===== src/rtl/execute.sv =====
// EX stage of the 16-bit pipelined CPU: ALU, shift, compare, address and branch-target compute.
// Latency 1 clk: every output is the EX/MEM register loaded on the rising edge of clk.
// No backpressure: the stage accepts one instruction per cycle unconditionally.
module execute #(
    parameter int DATA_W = 16,
    parameter int IMM_W  = 7
) (
    input  logic              clk,
    input  logic              reset,
    input  logic [4:0]        control_in,
    input  logic [4:0]        dest_index_in,
    input  logic [DATA_W-1:0] reg1_data,
    input  logic [DATA_W-1:0] reg2_data,
    input  logic [DATA_W-1:0] npc,
    input  logic [IMM_W-1:0]  immediate,
    output logic [4:0]        dest_index_out,
    output logic [4:0]        control_out,
    output logic [DATA_W-1:0] output_reg,
    output logic [DATA_W-1:0] result_out,
    output logic [DATA_W-1:0] target,
    output logic              DEST_REG_WRITE_EN,
    output logic              ZF,
    output logic              GF,
    output logic              LF
);

    typedef enum logic [3:0] {
        OP_NOP    = 4'h0,
        OP_SUB    = 4'h1,
        OP_ADD    = 4'h2,
        OP_ADDI   = 4'h3,
        OP_SHLLI  = 4'h4,
        OP_SHRLI  = 4'h5,
        OP_JUMP   = 4'h6,
        OP_JUMPL  = 4'h7,
        OP_JUMPG  = 4'h8,
        OP_JUMPE  = 4'h9,
        OP_JUMPNE = 4'hA,
        OP_CMP    = 4'hB,
        OP_LOAD   = 4'hC,
        OP_LOADI  = 4'hD,
        OP_STORE  = 4'hE,
        OP_MOV    = 4'hF
    } op_t;

    op_t               op;
    logic [DATA_W-1:0] simm;
    logic [DATA_W-1:0] zimm;
    logic [3:0]        shamt;
    logic [DATA_W-1:0] result_d;
    logic              we_d;
    logic              taken;
    logic [DATA_W-1:0] target_d;

    assign op    = op_t'(control_in[3:0]);
    assign simm  = {{(DATA_W-IMM_W){immediate[IMM_W-1]}}, immediate};
    assign zimm  = {{(DATA_W-IMM_W){1'b0}}, immediate};
    assign shamt = immediate[3:0];

    // Opcode decode: result, write enable and branch decision (jumps use the already-registered flags).
    always_comb begin
        result_d = '0;
        we_d     = 1'b0;
        taken    = 1'b0;
        case (op)
            OP_SUB:    begin result_d = reg1_data - reg2_data; we_d = 1'b1; end
            OP_ADD:    begin result_d = reg1_data + reg2_data; we_d = 1'b1; end
            OP_ADDI:   begin result_d = reg1_data + simm;      we_d = 1'b1; end
            OP_SHLLI:  begin result_d = reg1_data << shamt;    we_d = 1'b1; end
            OP_SHRLI:  begin result_d = reg1_data >> shamt;    we_d = 1'b1; end
            OP_JUMP:   taken = 1'b1;
            OP_JUMPL:  taken = LF;
            OP_JUMPG:  taken = GF;
            OP_JUMPE:  taken = ZF;
            OP_JUMPNE: taken = ~ZF;
            OP_LOAD:   begin result_d = reg1_data + simm;      we_d = 1'b1; end
            OP_LOADI:  begin result_d = zimm;                  we_d = 1'b1; end
            OP_STORE:  result_d = reg1_data + simm;
            OP_MOV:    begin result_d = reg1_data;             we_d = 1'b1; end
            default:   ;
        endcase
        target_d = taken ? (npc + simm) : npc;
    end

    // EX/MEM pipeline register; flags change only on CMP so later jumps can test them.
    always_ff @(posedge clk or posedge reset) begin
        if (reset) begin
            dest_index_out    <= '0;
            control_out       <= '0;
            output_reg        <= '0;
            result_out        <= '0;
            target            <= '0;
            DEST_REG_WRITE_EN <= 1'b0;
            ZF                <= 1'b0;
            GF                <= 1'b0;
            LF                <= 1'b0;
        end else begin
            dest_index_out    <= dest_index_in;
            control_out       <= control_in;
            output_reg        <= reg2_data;
            result_out        <= result_d;
            target            <= target_d;
            DEST_REG_WRITE_EN <= we_d;
            if (op == OP_CMP) begin
                ZF <= (reg1_data == reg2_data);
                GF <= (reg1_data >  reg2_data);
                LF <= (reg1_data <  reg2_data);
            end
        end
    end

endmodule


===== config.mk =====
export PLATFORM = asap7
export DESIGN_NAME = execute
export DESIGN_NICKNAME = d
export VERILOG_FILES = /design/src/rtl/execute.sv
export SDC_FILE = /design/constraint.sdc
export NUM_CORES = 1
export LEC_CHECK = 0
export BUFFER_PORTS_ARGS = -buffer_cell BUFx4_ASAP7_75t_R
export CAP_MARGIN = 20
export CORE_ASPECT_RATIO = 1.25
export CORE_UTILIZATION = 59
export CORNER = TC
export DETAILED_ROUTE_END_ITERATION = 12
export PLACE_DENSITY = 0.83
export RECOVER_POWER = 50
export SLEW_MARGIN = 20
export SYNTH_ARGS = -nofsm -noshare
export SYNTH_HDL_FRONTEND = slang
export SYNTH_SLANG_ARGS = --single-unit

===== constraint.sdc =====
# times in ps, capacitances in fF
create_clock -name clk -period 645 [get_ports clk]
set_clock_uncertainty 15 [all_clocks]
set_input_delay 32.25 -clock clk [delete_from_list [all_inputs] [get_ports clk]]
set_output_delay 32.25 -clock clk [all_outputs]
set_load 10 [all_outputs]

==> results.toml, run 1 <==
[status]
status = "completed"

[layout]
nFillCells = 931
final_cell_mix = "BUFx4 (129), INVx1 (122), AO21x1 (117)"
multi_input_area_um2 = 72.1
utilization_pct = 72.6
instances_no_fill = 1239
final_common_cell = "BUFx4"
seqCellArea_um2 = 23.5
antennaDiodeCount = 0
synthToLayoutAreaGrowth_pct = 21.1
drive_gt1_share_pct = 42.7
nets = 1194

[drt]
via_per_inst = 7.54
drt_iter0_drc = 337
avgRoutedWirePerCell_um = 2.23
vias = 9336
final_antenna_net_count = 0
drtPass1Iterations = 4
drc_errors = 0
drt_wl_total_um = 2760

[floorplan]
fp.dieH_um = 17.0
start_util_pct = 60.0
die_area_um2 = 238
coreArea_um2 = 177
die_w_um = 14.0
row_count = 55
io_pins = 129

[pwr]
comb_power_share_pct = 54.5
ir_worst_vdd_v = 0.000977
sequentialPowerShare_pct = 23.5
switchingPower_w = 0.000186
power.share.clock_pct = 22.0
switching_share_pct = 41.6
p_int_w = 0.000260
p_leak_nw = 94.6
power.density_nw_per_um2 = 3470

[run]
maxCapViolCount = 0

[clock_tree]
cts_hold_buf = 83
root_buffer = "BUFx4"
cts_resized = 0
insertion_delay_ps = 65
clockBufferDepth = 2
cts_made_buffers = 9
clkTransAtPathRegs_ps = 22
clkSinkCount = 62
htreeDepth = 3
cts_tree = "built"
cts_setup_buffers = 0

[place]
place_hpwl_um = 2020
gp_congestion = 0.641
placed_cells = 1131
dp_slack_ps = 145
io_buffers = 128

[timing]
rsz0062_at_grt = "false"
slew_viol_final = 0
fmax_mhz = 2130
setup_violations = 0
slew_headroom_pct = 7.73
post-route-period-util_pct = 72.7
final-hold-violation-count = 0
layout_setup_ws_ps = 176
tightest_slew_ps = 295
fin_setup_tns_ps = 0
fin_crit_ps = 469

[yosys]
synthFlopType = "DFFASRHQNx1"
synthArstFlopShare_pct = 100
syn_avg_cell_area_um2 = 0.118
yosysUniqueCellTypes = 46
synth-seq-cells = 62
syn_area_um2 = 106
ys_warn_count = 1
yosysSeqAreaShare_pct = 22.1
syn_inst = 897

[grt]
overflow = 0
grt_pass1_wl_um = 4220
grt_pass1_vias = 8369
grt_usage_pct = 14.0
grt_max_degree = 63

[worst_setup_path]
critical_path.cell_chain = "BUFx2 > BUFx2 > INVx1 > OR3x1 > OA211x2 > AO21x1 > OA211x2 > AO211x2 > AO221x1 > XOR2x1 > AO221x1"
crit_type = "primary input to flip-flop"
cp_data_arrival_time_ps = 512
rrSetupSlack_ps = 338
cp-end-kind = "flip-flop"
cpMaxStageDelayCell = "OR3x1"
path_max_fanout = 22
worst-endpoint-required_ps = 688
worstSetupStartpointType = "primary input"
max_stage_delay_ps = 89

[worst_hold_path]
hold_class = "primary input to flip-flop"
[power by group through the flow]
stage,clock (W),sequential [W],combinational (W)
after detailed placement,0,0.000107,0.000232
final,0.0000980,0.000105,0.000243
after CTS,0.0000978,0.000105,0.000241
after global placement,0,0.000107,0.000231
after floorplan,0,0.000107,0.000187
after global routing,0.000102,0.000105,0.000250
[cell type report]
class	count	share of cell area [%]
Clock buffer	13	1.33
Clock inverter	3	0.204
Inverter	124	4.24
Multi-Input combinational cell	643	56.1
Sequential cell	62	18.3
Tap cell	110	2.49
Tie cell	62	2.11
Timing Repair Buffer	222	15.3
[through the flow]
| step | area (µm²) | hold WS [ps] | total power [W] |
|---|---|---|---|
| after floorplan | 109 | 6.87 | 0.000294 |
| after global placement | 120 | 29.7 | 0.000338 |
| after detailed placement | 120 | 29.9 | 0.000340 |
| after CTS | 128 | 0.0585 | 0.000444 |
| after global routing | 129 | 0.331 | 0.000458 |
| final | 129 | 2.73 | 0.000446 |
[synthesized netlist by cell type (2+ instances only)]
cell type	count	area share (%)
NAND2x1	46	3.8
AO22x1	4	0.49
AO21x1	117	9.6
OA31x2	9	1.9
AO211x2	3	0.66
AND5x1	8	0.88
BUFx3	4	0.33
XNOR2x1	3	0.49
AO222x2	4	0.66
OA22x2	2	0.27
OAI21x1	8	0.88
AND3x1	32	2.6
OA211x2	20	2.2
MAJx2	27	3.3
NOR2x1	51	4.2
OR2x2	26	2.1
AO221x1	34	4.7
OR4x1	17	1.6
OA21x2	29	2.8
OR5x1	5	0.55
FAx1	3	0.58
AO32x1	10	1.1
AO31x2	4	0.88
XOR2x2	19	2.9
INVx2	2	0.11
AOI21x1	14	1.5
AND4x1	16	1.5
AOI22x1	4	0.55
INVx1	122	5.0
AND2x2	40	3.3
DFFASRHQNx1	62	22
XNOR2x2	54	8.1
OR3x1	20	1.6
BUFx2	60	4.1
BUFx6f	2	0.27
AOI211x1	6	0.99
[logic make-up after synthesis]
kind of cell / Yosys count / synth area share (%)
and+or+nand+nor: 265 / 22.8
adders and majority gates: 30 / 3.91
DFF: 62 / 22.1
other: 1 / 0.0412
buffers and inverters: 191 / 9.96
xor gates and xnor gates: 77 / 11.7
AOI/OAI and AO/OA: 271 / 29.5
[worst max-delay path: cells and delay by family]
kind	cells	cell delay, ps
simple gates	1	89
xor+xnor	1	26
compound gates	6	224
buf+inv	3	132
[metal layers]
layer	vias up	track usage, %	wire (µm)
M4	118	2.91	340
M3	773	31.0	1470
M6	0	0	2
M2	4944	29.5	836
M1	3496	-	-
M5	5	4.10	117
M7	-	0	0
[path summary, 6_finish.rpt]
kind	start	endpoint	cells past startpoint
setup / recovery	control_in[1]	result_out[14]	11
hold / removal	npc[0]	target[0]	3
setup reg to reg	ZF	target[9]	6
hold reg to reg	ZF	ZF	1
max in group asynchronous	reset	output_reg[0]	3
min in group asynchronous	reset	dest_index_out[2]	3
No activity file was read; power rests on OpenSTA's default activity.
==> run 2, diff against run 1 <==
- clock period: 645 -> 440 ps (I/O delays scaled with it)
==> run 2 against run 1 <==
The flow now finishes with violations (max-slew violations). Total power up 46%. Non-clock buffer count grew 42. Via count grew 2.7%. Critical path type unchanged. Largest cell class unchanged.
==> results.toml, run 2 (synthesized netlist as in run 1, its figures left out) <==
[floorplan]
io_pins = 129
coreArea_um2 = 177
die_area_um2 = 238
die_w_um = 14.0
fp.dieH_um = 17.0
start_util_pct = 60.0
row_count = 55

[worst_setup_path]
worst_path_most_repeated_cell = "BUFx2"
max_stage_delay_ps = 47
crit_type = "primary input to flip-flop"
cp_data_arrival_time_ps = 424
cp_top_family = "compound AO/OA/AOI/OAI gates"
cp-end-kind = "flip-flop"
cpMaxStageDelayCell = "BUFx2"
path_buf_inv = 5
worst-endpoint-required_ps = 471
path_max_fanout = 16
worstSetupStartpointType = "primary input"
critical_path.cell_chain = "BUFx2 > BUFx2 > BUFx2 > INVx2 > BUFx2 > AND4x1 > AO211x2 > AND5x1 > OA211x2 > AO211x2 > AO221x1 > XOR2x1 > AO221x1"

[pwr]
comb_power_share_pct = 56.3
p_leak_nw = 98.4
power.share.clock_pct = 20.0
power.density_nw_per_um2 = 4910
p_int_w = 0.000374
switching_share_pct = 42.3
switchingPower_w = 0.000275
sequentialPowerShare_pct = 23.7
ir_worst_vdd_v = 0.00150

[drt]
drt_iter0_drc = 241
drt_wl_total_um = 2820
vias = 9592
final_antenna_net_count = 0
via_per_inst = 7.49
avgRoutedWirePerCell_um = 2.20
drc_errors = 0
drtPass1Iterations = 4

[clock_tree]
cts_resized = 0
clockBufferDepth = 2
clkTransAtPathRegs_ps = 22
cts_made_buffers = 9
cts_tree = "built"
insertion_delay_ps = 65
root_buffer = "BUFx4"
cts_setup_buffers = 0
htreeDepth = 3
cts_hold_buf = 113
clkSinkCount = 62

[timing]
fmax_mhz = 2540
slew_viol_final = 46
fin_setup_tns_ps = 0
final-hold-violation-count = 0
post-route-period-util_pct = 89.3
fin_crit_ps = 393
rsz0062_at_grt = "false"
slew_headroom_pct = -24.3
hold_slack_ps = 1.97
tightest_slew_ps = 398
setup_violations = 0

[grt]
grt_max_degree = 54
grt_pass1_vias = 8733
grt_usage_pct = 14.4
overflow = 0
grt_pass1_wl_um = 4350

[place]
place_hpwl_um = 2060
gp_congestion = 0.642
placed_area_um2 = 122
io_buffers = 128

[status]
violations = "max-slew violations"
status = "complete, but fails checks"

[run]
maxCapViolCount = 0

[layout]
synthToLayoutAreaGrowth_pct = 24.3
antennaDiodeCount = 0
nets = 1236
final_common_cell = "BUFx4"
design_area_um2 = 132
drive_gt1_share_pct = 44.7
final_cell_mix = "BUFx4 (131), BUFx2 (124), INVx1 (122)"

[worst_hold_path]
hold_class = "primary input to flip-flop"
## run 2: routing by layer
layer,share of wire (%),global-route usage (%),routed length (µm),vias to the layer above
M1,-,-,-,3582
M2,30,29.8,841,5042
M3,53,32.9,1500,838
M4,14,3.38,389,128
M5,3.3,3.51,94,2
M6,0,0,0,0
M7,0,0,0,-
## run 2: stage by stage
step	utilization (%)	worst slack (ps)	total power, W	instances
floorplan	-	-17.0	0.000434	958
global placement	69.0	13.7	0.000500	1151
detailed placement	69.0	11.7	0.000503	1151
CTS	74.6	56.5	0.000647	1280
global route	74.5	44.1	0.000667	1281
finish	74.5	47.0	0.000649	1281
## run 2: final cells by class
| type | instances | area [µm²] |
|---|---|---|
| fillers | 903 | 45.2 |
| clock inverters | 4 | 0.335 |
| multi-input cells | 643 | 72.2 |
| inverters | 124 | 5.45 |
| tie cells | 62 | 2.71 |
| clock buffers | 12 | 1.40 |
| flip-flops and latches | 62 | 23.5 |
| repair buffers | 264 | 23.3 |
| well taps | 110 | 3.21 |
## run 2: power by group through the flow
stage	sequential [W]	clock (W)	combinational (W)
floorplan	0.000157	0	0.000277
global placement	0.000157	0	0.000343
detailed placement	0.000157	0	0.000345
CTS	0.000154	0.000131	0.000363
global route	0.000154	0.000137	0.000376
finish	0.000154	0.000130	0.000365
## run 2: tightest hold or removal path: cells and delay by family
family	cells	cell delay [ps]
XOR/XNOR	1	27
buffers and inverters	3	48
## run 2: final timing paths
check                         startpoint             end  slack, ps  cells past startpoint
min in group asynchronous          reset      target[15]         61                      3
max                        control_in[3]  result_out[14]         47                     13
max reg2reg                           ZF      target[14]        132                      6
min                              npc[11]      target[11]          2                      4
min reg2reg                           ZF              ZF         44                      1
max in group asynchronous          reset  result_out[14]        188                      4
